File: config.mk
export PLATFORM = ihp-sg13g2
export DESIGN_NAME = fifo_uart_tx_drainer
export DESIGN_NICKNAME = d
export VERILOG_FILES = /design/src/rtl/fifo_uart_tx_drainer.sv
export SDC_FILE = /design/constraint.sdc
export NUM_CORES = 1
export LEC_CHECK = 0
export ABC_AREA = 1
export BUFFER_PORTS_ARGS = -buffer_cell sg13g2_buf_2
export CELL_PAD_IN_SITES_DETAIL_PLACEMENT = 2
export CELL_PAD_IN_SITES_GLOBAL_PLACEMENT = 2
export CORE_MARGIN = 25
export CORE_UTILIZATION = 40
export DETAILED_ROUTE_END_ITERATION = 8
export GPL_TIMING_DRIVEN = 0
export PLACE_DENSITY_LB_ADDON = 0.1
export SLEW_MARGIN = 20
export SYNTH_ARGS = -nofsm -noshare
export SYNTH_HDL_FRONTEND = slang
export SYNTH_SLANG_ARGS = --single-unit
export TNS_END_PERCENT = 30
File: constraint.sdc
create_clock -name clk -period 2.5 [get_ports clk]
set_input_delay 0.375 -clock clk [delete_from_list [all_inputs] [get_ports clk]]
set_output_delay 0.375 -clock clk [all_outputs]
set_load 0.005 [all_outputs]
File: src/rtl/fifo_uart_tx_drainer.sv
// fifo_uart_tx_drainer
//   Drains the TX FIFO read port one byte at a time and serialises each byte
//   onto the UART txd line: start bit, 8 data bits LSB first, then 1 or 2 stop bits.
//   This block is the only reader of the FIFO. It pops exactly once per frame.
//
// Ports
//   clk               system clock, all state changes on posedge
//   reset_n           asynchronous active-low reset
//   enable            1 = may start new frames; 0 = finish current frame, then idle
//   fifo_read_ready   FIFO non-empty
//   fifo_read_data    FIFO head byte (registered RAM output, lags head pointer by 1 cycle)
//   fifo_read_enable  single-cycle pop strobe
//   txd               UART serial output, idle high
//   busy              high from WAIT through the last stop-bit cycle
//   byte_sent         1-cycle pulse on the final stop-bit cycle of each frame
//
// state | meaning
// IDLE  | txd high, waiting for enable and a non-empty FIFO
// WAIT  | one cycle for the registered RAM output to settle
// LOAD  | capture head byte into shift_reg, pop strobe high
// START | start bit (txd low) for CLKS_PER_BIT cycles
// DATA  | 8 data bits LSB first, CLKS_PER_BIT cycles each
// STOP  | txd high for STOP_BITS*CLKS_PER_BIT cycles, byte_sent on the last one

module fifo_uart_tx_drainer #(
  parameter int CLKS_PER_BIT = 868,
  parameter int STOP_BITS    = 1
) (
  input  logic       clk,
  input  logic       reset_n,
  input  logic       enable,
  input  logic       fifo_read_ready,
  input  logic [7:0] fifo_read_data,
  output logic       fifo_read_enable,
  output logic       txd,
  output logic       busy,
  output logic       byte_sent
);

  localparam int            CW         = $clog2(CLKS_PER_BIT);
  localparam logic [CW-1:0] BIT_LAST   = CW'(CLKS_PER_BIT - 1);
  localparam logic [CW-1:0] BIT_PENULT = CW'(CLKS_PER_BIT - 2);
  localparam logic          STOP_LAST  = 1'(STOP_BITS - 1);

  typedef enum logic [2:0] {
    IDLE  = 3'd0,
    WAIT  = 3'd1,
    LOAD  = 3'd2,
    START = 3'd3,
    DATA  = 3'd4,
    STOP  = 3'd5
  } state_t;

  state_t        state;
  logic [CW-1:0] baud_cnt;
  logic [2:0]    bit_idx;
  logic          stop_idx;
  logic [7:0]    shift_reg;

  always_ff @(posedge clk or negedge reset_n) begin
    if (!reset_n) begin
      state            <= IDLE;
      txd              <= 1'b1;
      fifo_read_enable <= 1'b0;
      busy             <= 1'b0;
      byte_sent        <= 1'b0;
      baud_cnt         <= '0;
      bit_idx          <= '0;
      stop_idx         <= 1'b0;
      shift_reg        <= '0;
    end else begin
      fifo_read_enable <= 1'b0;
      byte_sent        <= 1'b0;
      case (state)
        IDLE: begin
          txd <= 1'b1;
          // Emptiness is only checked here; nobody else pops, so the FIFO
          // cannot drain before the pop in LOAD.
          if (enable && fifo_read_ready) begin
            state <= WAIT;
            busy  <= 1'b1;
          end
        end
        WAIT: begin
          state            <= LOAD;
          fifo_read_enable <= 1'b1;
        end
        LOAD: begin
          // Head byte is still on the RAM output at the pop edge; the pointer
          // advance only shows up on fifo_read_data a cycle later.
          shift_reg <= fifo_read_data;
          baud_cnt  <= '0;
          txd       <= 1'b0;
          state     <= START;
        end
        START: begin
          if (baud_cnt == BIT_LAST) begin
            baud_cnt  <= '0;
            bit_idx   <= '0;
            txd       <= shift_reg[0];
            shift_reg <= {1'b0, shift_reg[7:1]};
            state     <= DATA;
          end else begin
            baud_cnt <= baud_cnt + 1'b1;
          end
        end
        DATA: begin
          if (baud_cnt == BIT_LAST) begin
            baud_cnt <= '0;
            if (bit_idx == 3'd7) begin
              txd      <= 1'b1;
              stop_idx <= 1'b0;
              state    <= STOP;
            end else begin
              bit_idx   <= bit_idx + 3'd1;
              txd       <= shift_reg[0];
              shift_reg <= {1'b0, shift_reg[7:1]};
            end
          end else begin
            baud_cnt <= baud_cnt + 1'b1;
          end
        end
        STOP: begin
          if (baud_cnt == BIT_LAST) begin
            baud_cnt <= '0;
            if (stop_idx == STOP_LAST) begin
              state <= IDLE;
              busy  <= 1'b0;
            end else begin
              stop_idx <= stop_idx + 1'b1;
            end
          end else begin
            baud_cnt <= baud_cnt + 1'b1;
            // Registered pulse: raise it on the edge that enters the final cycle.
            if (baud_cnt == BIT_PENULT && stop_idx == STOP_LAST)
              byte_sent <= 1'b1;
          end
        end
        default: begin
          state <= IDLE;
          txd   <= 1'b1;
          busy  <= 1'b0;
        end
      endcase
    end
  end

endmodule

## Word level (Yosys, flattened, before mapping)

Cells that the tools add are included.

| word-level totals | value |
|---|---|
| bits in registers | 29 |
| latch bits | 0 |
| bits in writable memories | 0 |
| memory bits (read-only) | 0 |
| input bits | 12 |
| output and inout bits | 4 |
| word-level logic and storage cells | 80 |
| memories kept | 0 |

| cells by class | value |
|---|---|
| $add $sub $neg | 3 |
| multiply operators | 0 |
| div/mod/pow operators | 0 |
| order comparisons | 0 |
| equal/unequal tests | 15 |
| shifts and indexed selects | 0 |
| mux-type cells | 34 |
| bitwise gates (word level) | 3 |
| reductions and logical operators | 16 |

Operators with widths:

| operator | number |
|---|---|
| 3-bit 2-to-1 mux | 9 |
| 8-bit 2-to-1 mux | 3 |
| 8-bit case mux with 3 select lines | 1 |
| 10-bit equality test (second input constant) | 2 |
| 10-bit case mux with 2 select lines | 1 |
| 3-bit case mux with 6 select lines | 1 |
| 4-bit AND reduction | 4 |
| 1-bit 2-to-1 mux | 14 |
| 2-bit inequality test (second input constant) | 7 |
| 10-bit by 1-bit adder with 10-bit output (second input constant) | 1 |
| 10-bit 2-to-1 mux | 1 |
| 3-bit equality test (second input constant) | 3 |
| 3-bit by 2-bit equality test with 1-bit output (second input constant) | 2 |
| 3-bit case mux with 2 select lines | 1 |
| 6-bit AND reduction | 1 |
| 2-bit nonzero test | 3 |
| 1-bit case mux with 4 select lines | 1 |
| 4-bit OR reduction | 1 |
| 3-bit by 1-bit adder with 3-bit output (second input constant) | 1 |
| 3-bit by 1-bit equality test with 1-bit output (second input constant) | 1 |
| 3-bit logical NOT | 1 |
| 1-bit inverter | 3 |
| 1-bit case mux with 3 select lines | 1 |
| 3-bit AND reduction | 1 |
| 6 further kinds | 7 |

## Logic depth before layout (Yosys ltp)

Gate-level depths: netlist of the first run.

| logic depth | value |
|---|---|
| depth in word-level cells | 5 |
| gate-level depth with buffers | 10 |
| gate-level depth less buffers | 9 |

## Worst setup path after synthesis of the first run

Ideal clock, no wire load.

| timing path | value |
|---|---|
| kind | reg-to-reg |
| from | reg state[1] |
| to | reg shift_reg[0] |
| library setup time | 127 ps |
| arrival time | 952 ps |
| required time | 2,373 ps |
| path slack | 1,421 ps |
| cell stages (with the launch flop) | 8 |
| buffers on the path | 1 |
| clock period less this slack | 1,079 ps |
| cells stage by stage | dfrbpq_1 -> inv_4 -> nor3_2 -> inv_4 -> a22oi_1 -> nand2_2 -> buf_8 -> o21ai_1 |

| between the ends | value |
|---|---|
| word-level cells in the longest chain between the ends | 3 |
| elaborated cells on any way between the ends | 9 |
| those cells by class | eq/ne (6); mux (1); reduce/logical (2) |

Ends and longest elaborated chain:

| item | line | text |
|---|---|---|
| start, declared | 54 | `state_t state;` |
| start signal, assigned | 62 | `state <= IDLE;` |
| start signal, assigned | 80 | `state <= WAIT;` |
| start signal, assigned | 85 | `state <= LOAD;` |
| 3-bit equality test / 3-bit by 2-bit equality test with 1-bit output (equally long branches) | 74 | `case (state)` |
| 2-bit inequality test (no line) / 3-bit nonzero test (equally long branches) | - |  |
| 4-bit AND reduction (no line) | - |  |
| end signal, assigned | 91 | `shift_reg <= fifo_read_data;` |
| end signal, assigned | 101 | `shift_reg <= {1'b0, shift_reg[7:1]};` |
| end signal, assigned | 117 | `shift_reg <= {1'b0, shift_reg[7:1]};` |
| end, declared | 58 | `logic [7:0] shift_reg;` |

Several ways; a longest one is shown, not always the timed one.
A chain may end at the register's enable or synchronous reset.

## Worst setup path in the final report of the first run

| timing path | value |
|---|---|
| from | reg state[0] |
| to | reg shift_reg[4] |

The elaborated chain is that of the path after synthesis.

==> metrics.csv, run 1 <==
metric,value,unit
outcome,finished clean,
grt_max_degree,9,
holdCritStartpoint,shift_reg[3],
hold_viol,0,
largest_reg_flops,10,
initial_core_util,41.6,%
clock-root-buffer,buf_4,
cts_hold_buf,0,
die_area,17400,sq um
power.leakage,0.220,uW
ant_nets,0,
maxCapViolations,0,
cp_slowest_cell,dfrbpq_1,
cts_max_level,2,
fin_cells,214,
num_rows,21,
fin_hold_ws,0.297,ns
drt_iter0_drc,76,
tap_cells,0,
drc,0,
syn_area_per_cell,14.4,sq um
die_h,132,um
clockBufferDepth,2,
regToRegStartpoint,state[0],
antenna_found_initial,0,
portBuffers,15,
areaGrowthSynthToFinish,9.95,%
wl_per_cell,27.5,um
layout_commonest_cell,nand2_1,
hold_class,reg2reg,
cts_tree,done,
max_stage_delay,0.26,ns
fin_skew,0.00519,ns
clk_latency,0.20,ns
cts_resized,0,
grt.busiest_layer,Metal2,
cp.required,2.57,ns
place_congestion,0.462,
setup.worst_path.end_class,register,
dp_hpwl,4.63,mm
worstSetupPathType,reg2reg,
synth_seq_cells,28,
wirelength,5.89,mm
grt_setup_unrepaired,false,
grt_overflow,0,
wl_metal4,73,um
r2r_end,shift_reg[4],
first_pass_iters,4,
core_region_area,6440,sq um
whs_endpoint,shift_reg[3],
die_w,132,um
crit_path_start_kind,register,
numCtsBuffers,5,
drv_fanout,0,
cp_max_fo,8,
syn-num-nets,198,
synthCells,186,
r2r_slack,0.91,ns
cts_setup_buffers,0,
setup_viol,0,
powerDensity,269,nW/um^2
metal3_usage,6.59,%
ys_warn_count,1,
finalCritPeriodShare,63.7,%
irDropWorstVdd,1.13,mV
dp_cells,209,
tns,0,ns
syn-cell-area,2680,sq um
holdPathStages,2,
clk_pin_slew,0.05,ns
layout_min_cycle_time,1.59,ns
slew_headroom,87.1,%
layout_common_cells,"34 x nand2_1, 28 x dfrbpq_1, 20 x inv_1, 20 x nor2_1, 20 x o21ai_1",
routed-wl-metal3,2.12,mm
crit_chain,inv_1 -> nand3_1 -> nand2_2 -> buf_1 -> nand2_1 -> nand2_2 -> buf_8 -> buf_1 -> nand2_1 -> o21ai_1,
drv_slew,0,
pin_count,16,
clock_sinks,28,
reg2reg_depth,10,
drive_above_1_share,14.0,%
vias,1281,
synth_cell_types,19,
grt_use_metal4,0,%
antenna_cells,0,
fmax,628,MHz
grt_pass1_wl,9.69,mm
wl_metal2,3.70,mm
layout.nets,228,
track_usage,4.95,%
metal2_usage,14.1,%
via_per_inst,5.99,
arrival,1.66,ns
seq_area_frac_synth,51.2,%
worstMarginPinSlew,0.324,ns
grt_pass1_vias,1461,
worst max path at each step:
| stage | startpoint | to | slack [ns] |
|---|---|---|---|
| 2_1_floorplan | state[1] | shift_reg[0] | 1.42 |
| 3_3_place_gp | state[1] | shift_reg[3] | 1.17 |
| 3_5_place_dp | state[0] | shift_reg[4] | 0.94 |
| 4_1_cts | state[0] | shift_reg[4] | 0.92 |
| 5_1_grt | state[0] | shift_reg[3] | 0.76 |
| 6_report | state[0] | shift_reg[4] | 0.91 |
cells by family (layout without fill, tap and decap cells):
logic type,count (synthesis),in the layout,synth area share (%)
DFF,28,28,51.2
and+or+nand+nor,98,98,30.5
buffers and inverters,26,54,6.70
AOI/OAI and AO/OA,34,34,11.6
cell type report:
type,instances,area (sq um)
buffer,3,41.7
clock buffer,5,72.6
fill,453,3490
inverter,23,138
multi-input combinational,132,1130
sequential,28,1370
timing repair buffer,23,194
worst max-delay path, delay by kind of cell (launching register included):
| family | cells | cell delay, ns |
|---|---|---|
| AND/OR/NAND/NOR | 5 | 0.59 |
| buffers and inverters | 4 | 0.55 |
| flip-flops | 1 | 0.26 |
| AO/OA/AOI/OAI | 1 | 0.05 |
layer usage:
layer	vias to the layer above	part of all wire, %
Metal5	-	0
Metal1	688	-
Metal3	13	36
Metal4	0	1.2
Metal2	580	63
synth_stat cells:
| library cell | count | area share [%] |
|---|---|---|
| nand2b_1 | 10 | 3.4 |
| nand3b_1 | 1 | 0.47 |
| a22oi_1 | 1 | 0.40 |
| nor3_2 | 2 | 1.2 |
| inv_2 | 1 | 0.27 |
| o21ai_1 | 20 | 6.8 |
| nor2b_1 | 2 | 0.68 |
| dfrbpq_1 | 28 | 51 |
| nand3_1 | 15 | 5.1 |
| a21oi_1 | 13 | 4.4 |
| inv_4 | 2 | 0.81 |
| nor2_1 | 20 | 5.4 |
| nand2_1 | 34 | 9.2 |
| inv_1 | 20 | 4.1 |
| nand2_2 | 2 | 0.81 |
| nor3_1 | 11 | 3.7 |
| and4_1 | 1 | 0.54 |
| buf_8 | 1 | 0.88 |
| buf_2 | 2 | 0.68 |
where the power goes:
group          internal [uW]  switching [uW]
Combinational           10.2            13.3
Sequential               594            2.23
Clock                   74.3            99.3
through the flow:
| stage | power, uW | setup WS, ns | instance area [sq um] | utilization, % |
|---|---|---|---|---|
| after detailed placement | 628 | 0.944 | 2870 | 44.6 |
| after floorplan | 611 | 1.42 | 2680 | - |
| after global placement | 624 | 1.17 | 2820 | 43.7 |
| after global routing | 819 | 0.755 | 2950 | 45.8 |
| final | 793 | 0.908 | 2950 | 45.8 |
| after CTS | 801 | 0.915 | 2950 | 45.8 |
(Power assumes the default switching activity.)
==> run 2: changes to the inputs <==
--- a/config.mk
+++ b/config.mk
@@ -5,12 +5,12 @@
 export SDC_FILE = /design/constraint.sdc
 export NUM_CORES = 1
 export LEC_CHECK = 0
-export ABC_AREA = 1
+export ABC_AREA = 0
 export BUFFER_PORTS_ARGS = -buffer_cell sg13g2_buf_2
 export CELL_PAD_IN_SITES_DETAIL_PLACEMENT = 2
 export CELL_PAD_IN_SITES_GLOBAL_PLACEMENT = 2
 export CORE_MARGIN = 25
-export CORE_UTILIZATION = 40
+export CORE_UTILIZATION = 36
 export DETAILED_ROUTE_END_ITERATION = 8
 export GPL_TIMING_DRIVEN = 0
 export PLACE_DENSITY_LB_ADDON = 0.1
==> constraint.sdc (replaced) <==
create_clock -name clk -period 1.4 [get_ports clk]
set_input_delay 0.21 -clock clk [delete_from_list [all_inputs] [get_ports clk]]
set_output_delay 0.21 -clock clk [all_outputs]
set_load 0.005 [all_outputs]
==> run 2 against run 1 <==
Hold slack worse by 0.059 ns. Count of clock-buffer cells in the layout stayed put. Clock power grew 74%. Cell area rose by 4.6%. Area after synthesis grew 3.2%. Combinational power grew 63%. Synthesized cell count is 15% lower. Critical path depth decreased by 2. Die area up 9.0%. Clock skew fell by 0.00068 ns. Core utilization decreased by 3.1 points.
==> metrics.csv, run 2 <==
metric,value,unit,change
clk_pin_slew,0.05,ns,about the same
portBuffers,15,,unchanged
holdCritStartpoint,fifo_read_data[7],,
cts_max_level,2,,unchanged
synth.largest_area_cell,dfrbpq_1,,
netlist_top_cells_area,"dfrbpq_1 50%, mux2_1 9.8%, nor2_1 4.5%",,
tns,0,ns,unchanged
syn-num-nets,170,,-14%
layout_min_cycle_time,1.27,ns,-0.323 ns
hold_class,in2reg,,
pin_count,16,,unchanged
synthFlopType,dfrbpq_1,,
setup_viol,0,,unchanged
synth_common_cells,"28 x dfrbpq_1, 17 x nor2_1, 15 x mux2_1",,
arrival,1.35,ns,-0.31 ns
synth_cell_types,32,,+13
syn_area_per_cell,17.5,sq um,+22%
n_fill_cell,486,,+7.3%
syn-cell-area,2770,sq um,+3.2%
place_congestion,0.459,,-0.67%
irDropWorstVdd,2.84,mV,+150%
fin_skew,0.00452,ns,-0.000675 ns
num_rows,22,,+4.8%
die_area,19000,sq um,+9.0%
outcome,finished clean,,
track_usage,4.15,%,-0.80 points
clock-root-buffer,buf_4,,
maxCapViolations,0,,unchanged
grt_setup_unrepaired,false,,
drv_fanout,0,,unchanged
regToRegStartpoint,state[1],,
grt_pass1_wl,9.14,mm,-5.6%
clk_latency,0.20,ns,about the same
total_power,1390,uW,+76%
clockBufferDepth,2,,unchanged
r2r_end,shift_reg[4],,
layout_commonest_cell,dfrbpq_1,,
worstSetupPathType,reg2reg,,
fmax,788,MHz,+25%
largest_reg_flops,10,,unchanged
cts_hold_buf,0,,unchanged
crit_buf_inv,3,,-1
seq_area_frac_synth,49.6,%,-1.6 points
finalCritPeriodShare,90.6,%,+27 points
fin_hold_ws,0.238,ns,-0.0592 ns
dp_hpwl,4.19,mm,-9.5%
drt_iter0_drc,46,,-39%
synth_top_area_share,49.6,%,-1.6 points
antenna_cells,0,,unchanged
first_pass_iters,4,,unchanged
synthCells,158,,-15%
slew_headroom,88.9,%,+1.8 points
ant_nets,0,,unchanged
wl_per_cell,29.0,um,+5.4%
numCtsBuffers,5,,unchanged
grt_max_degree,9,,unchanged
areaGrowthSynthToFinish,11.4,%,
reg2reg_depth,8,,-2
crit_chain,buf_4 -> buf_2 -> nand2b_2 -> nor2_2 -> a21oi_1 -> a21o_1 -> buf_8 -> mux2_1,,
drv_slew,0,,unchanged
via_per_inst,6.52,,+8.9%
die_h,138,um,+4.4%
drive_above_1_share,18.9,%,+4.9 points
critPathTopFamily,simple AND/OR/NAND/NOR gates,,
ys_warn_count,1,,unchanged
powerDensity,452,nW/um^2,+68%
holdPathStages,3,,+1
setup.worst_path.end_class,register,,
tap_cells,0,,unchanged
antenna_found_initial,0,,unchanged
core_region_area,7220,sq um,+12%
cp.required,1.48,ns,-1.09 ns
die_w,138,um,+4.4%
synth_seq_cells,28,,unchanged
vias,1239,,-3.3%
worstMarginPinSlew,0.278,ns,-0.0456 ns
drc,0,,unchanged
cp_max_fo,8,,unchanged
grt_overflow,0,,unchanged
wirelength,5.51,mm,-6.4%
clock_sinks,28,,unchanged
initial_core_util,38.3,%,-3.3 points
yosysMostFrequentCell,dfrbpq_1,,
layout_common_cells,"28 x dfrbpq_1, 18 x buf_2, 17 x nor2_1",,
power.leakage,0.268,uW,+22%
grt_pass1_vias,1372,,-6.1%
hold_viol,0,,unchanged
max_stage_delay,0.19,ns,-0.07 ns
crit_path_start_kind,register,,
cts_tree,done,,
r2r_slack,0.13,ns,-0.78 ns
layout.nets,204,,-11%
cp_slowest_cell,dfrbpq_1,,
whs_endpoint,shift_reg[7],,
run 2: report_power, final:
part           internal, uW  switching (uW)
logic                  20.6            17.8
clock network           132             171
registers              1050            4.53
run 2: worst max path at each step:
stage	start	end	slack [ns]	cells past startpoint
2_1_floorplan	baud_cnt[2]	shift_reg[0]	0.31	7
3_3_place_gp	state[2]	shift_reg[4]	0.15	7
3_5_place_dp	state[1]	shift_reg[4]	0.03	8
4_1_cts	state[1]	shift_reg[4]	0.006	8
5_1_grt	state[1]	shift_reg[4]	0.03	8
6_report	state[1]	shift_reg[4]	0.13	8
run 2: final cells by class:
class / count / area (sq um) / area share [%]
Clock buffer: 5 / 72.6 / 2.35
Buffer: 6 / 83.5 / 2.71
Inverter: 8 / 43.5 / 1.41
Multi-Input combinational cell: 116 / 1270 / 41.1
Sequential cell: 28 / 1370 / 44.5
Timing Repair Buffer: 27 / 243 / 7.89
run 2: repair_timing:
item	in CTS	in global routing
setup buffers	0	3
endpoints found under the setup margin	0	8
resized for setup	0	2
run 2: worst register-to-register path: stages, from the launching register on:
cell and delay, ns:
dfrbpq_1 0.19, buf_4 0.08, buf_2 0.12, nand2b_2 0.15, nor2_2 0.15, a21oi_1 0.10
a21o_1 0.13, buf_8 0.09, mux2_1 0.14
run 2: cell families (layout without fill, tap and decap cells):
family	Yosys count	count (layout)	synth area share (%)
flip-flops	28	28	49.6
AO/OA/AOI/OAI	27	27	9.77
buffers and inverters	14	46	4.59
AND/OR/NAND/NOR	66	66	22.0
multiplexers	15	15	9.84
XOR/XNOR	8	8	4.20
run 2: metrics by stage:
stage	worst slack [ns]	util [%]	cell area [sq um]	instances
global route	0.0263	42.7	3080	190
CTS	0.00647	42.1	3040	187
global placement	0.148	40.2	2900	173
finish	0.131	42.7	3080	190
floorplan	0.313	-	2770	158
detailed placement	0.0264	41.1	2970	182
run 2: per-layer routing:
layer	global-route usage (%)	vias up	routed length, um
Metal5	0	-	0
Metal4	0	0	52
Metal3	6.34	7	2350
Metal2	10.8	592	3100
Metal1	-	640	-
==> run 3: changes to the inputs <==
--- a/config.mk
+++ b/config.mk
@@ -14,6 +14,7 @@
 export DETAILED_ROUTE_END_ITERATION = 8
 export GPL_TIMING_DRIVEN = 0
 export PLACE_DENSITY_LB_ADDON = 0.1
+export REMOVE_ABC_BUFFERS = 1
 export SLEW_MARGIN = 20
 export SYNTH_ARGS = -nofsm -noshare
 export SYNTH_HDL_FRONTEND = slang
==> run 3 against run 2 <==
Sequential power is essentially flat. Wire length shrank 2.4%. Highest routed layer unchanged. Clock power grew 1%. Clock skew shrank 0.00073 ns. First-iteration DRC count shrank 6.5%. Register-to-register slack is essentially flat. Non-clock buffer count grew 1. Setup slack lost 0.0056 ns. Sequential share of layout area grew 0.50 points. Count of clock-buffer cells in the layout is the same. Fmax shrank 0.44%. Die area is the same.
==> metrics.csv, run 3 (synthesis results as in run 2) <==
metric,value,unit,change
finalCritPeriodShare,91.1,%,+0.40 points
irDropWorstVdd,2.97,mV,+4.3%
maxCapViolations,0,,unchanged
r2r_end,shift_reg[3],,
drv_slew,0,,unchanged
initial_core_util,38.3,%,unchanged
grt_pass1_wl,8.73,mm,-4.5%
grt_setup_unrepaired,false,,
tns,0,ns,unchanged
portBuffers,15,,unchanged
drive_above_1_share,17.8,%,-1.1 points
powerDensity,458,nW/um^2,+1.2%
place_congestion,0.461,,+0.52%
regToRegStartpoint,state[1],,
crit_top_cell,mux2_1,,
layout_commonest_cell,dfrbpq_1,,
worstMarginPinSlew,0.275,ns,-0.00311 ns
crit_chain,buf_2 -> nor2b_2 -> nand2_2 -> o21ai_1 -> buf_4 -> mux2_1 -> mux2_1,,
clk_latency,0.20,ns,about the same
die_area,19000,sq um,unchanged
cp_slowest_cell,dfrbpq_1,,
cts_max_level,2,,unchanged
crit_path_start_kind,register,,
drc,0,,unchanged
cp.required,1.48,ns,about the same
post-route-util,42.2,%,-0.48 points
largest_reg_flops,10,,unchanged
layout.nets,205,,+0.49%
setup_viol,0,,unchanged
drt_iter0_drc,43,,-6.5%
power.leakage,0.272,uW,+1.6%
hold_class,in2reg,,
core_region_area,7220,sq um,unchanged
hold_viol,0,,unchanged
wl_metal2,3.01,mm,-2.9%
clock-root-buffer,buf_4,,
num_rows,22,,unchanged
first_pass_iters,4,,unchanged
die_w,138,um,unchanged
fin_skew,0.00379,ns,-0.000728 ns
clockBufferDepth,2,,unchanged
reg2reg_depth,7,,-1
wirelength,5.38,mm,-2.4%
wl_per_cell,28.2,um,-2.9%
critPathTopFamily,buffers and inverters,,
grt_pass1_vias,1370,,-0.15%
startpoint,state[1],,
max_stage_delay,0.22,ns,+0.03 ns
r2r_slack,0.13,ns,about the same
tap_cells,0,,unchanged
numCtsBuffers,5,,unchanged
cp.depth,7,,-1
holdPathStages,3,,unchanged
vias,1219,,-1.6%
cp_max_fo,8,,unchanged
arrival,1.36,ns,about the same
outcome,finished clean,,
track_usage,3.97,%,-0.19 points
via_per_inst,6.38,,-2.1%
crit_end,shift_reg[3],,
antenna_found_initial,0,,unchanged
areaGrowthSynthToFinish,10.2,%,
slew_headroom,89.0,%,+0.12 points
layout_common_cells,"28 x dfrbpq_1, 18 x buf_2, 17 x nor2_1",,
grt_max_degree,9,,unchanged
drv_fanout,0,,unchanged
wl_metal4,12,um,-77%
die_h,138,um,unchanged
fin_hold_ws,0.239,ns,+0.00132 ns
layout_min_cycle_time,1.27,ns,+0.00565 ns
cts_tree,done,,
n_fill_cell,479,,-1.4%
setup.worst_path.end_class,register,,
cts_hold_buf,0,,unchanged
total_power,1400,uW,about the same
antenna_cells,0,,unchanged
pin_count,16,,unchanged
clk_pin_slew,0.05,ns,about the same
grt_overflow,0,,unchanged
crit_buf_inv,2,,-1
fmax,784,MHz,-0.44%
worstSetupPathType,reg2reg,,
clock_sinks,28,,unchanged
routed-wl-metal3,2.35,mm,about the same
ant_nets,0,,unchanged
dp_hpwl,4.05,mm,-3.2%
## run 3: power breakdown
part	internal, uW	switching [uW]
logic	20.2	16.8
registers	1050	3.80
clock network	133	174
## run 3: per-layer routing
| metal | vias up | share of wire [%] | GRT usage (%) |
|---|---|---|---|
| Metal1 | 640 | - | - |
| Metal2 | 575 | 56 | 10.0 |
| Metal3 | 4 | 44 | 6.25 |
| Metal5 | - | 0 | 0 |
| Metal4 | 0 | 0.22 | 0 |
## run 3: how the worst min path moves through the flow
stage	start	end	slack, ns
global placement	shift_reg[7]	shift_reg[7]	0.30
finish	fifo_read_data[7]	shift_reg[7]	0.24
detailed placement	shift_reg[7]	shift_reg[7]	0.31
floorplan	baud_cnt[9]	baud_cnt[9]	0.29
global route	fifo_read_data[7]	shift_reg[7]	0.23
CTS	fifo_read_data[7]	shift_reg[7]	0.23
## run 3: layout make-up
class | instances | area (sq um) | share of cell area, %
clock buffer | 5 | 72.6 | 2.38
inverter | 8 | 43.5 | 1.43
multi-input combinational | 116 | 1270 | 41.8
sequential | 28 | 1370 | 45.0
timing repair buffer | 34 | 287 | 9.40
## run 3: through the flow
stage | cells | worst slack [ns] | cell area [sq um]
after global placement | 167 | -0.317 | 2820
after global routing | 191 | 0.0250 | 3050
after detailed placement | 176 | -0.306 | 2880
after CTS | 185 | 0.00813 | 3000
after floorplan | 152 | 0.0140 | 2680
final | 191 | 0.125 | 3050
## run 3: what timing repair did
action,in CTS,in global routing
pin swaps,0,1
setup endpoints to repair,14,12
resized for setup,4,1
setup buffers,4,6
endpoints found under the hold margin,0,0
## run 3: worst reg2reg max path: stages, from the launching register on
cell and delay (ns):
dfrbpq_1 0.22, buf_2 0.14, nor2b_2 0.18, nand2_2 0.08
o21ai_1 0.08, buf_4 0.17, mux2_1 0.17, mux2_1 0.12
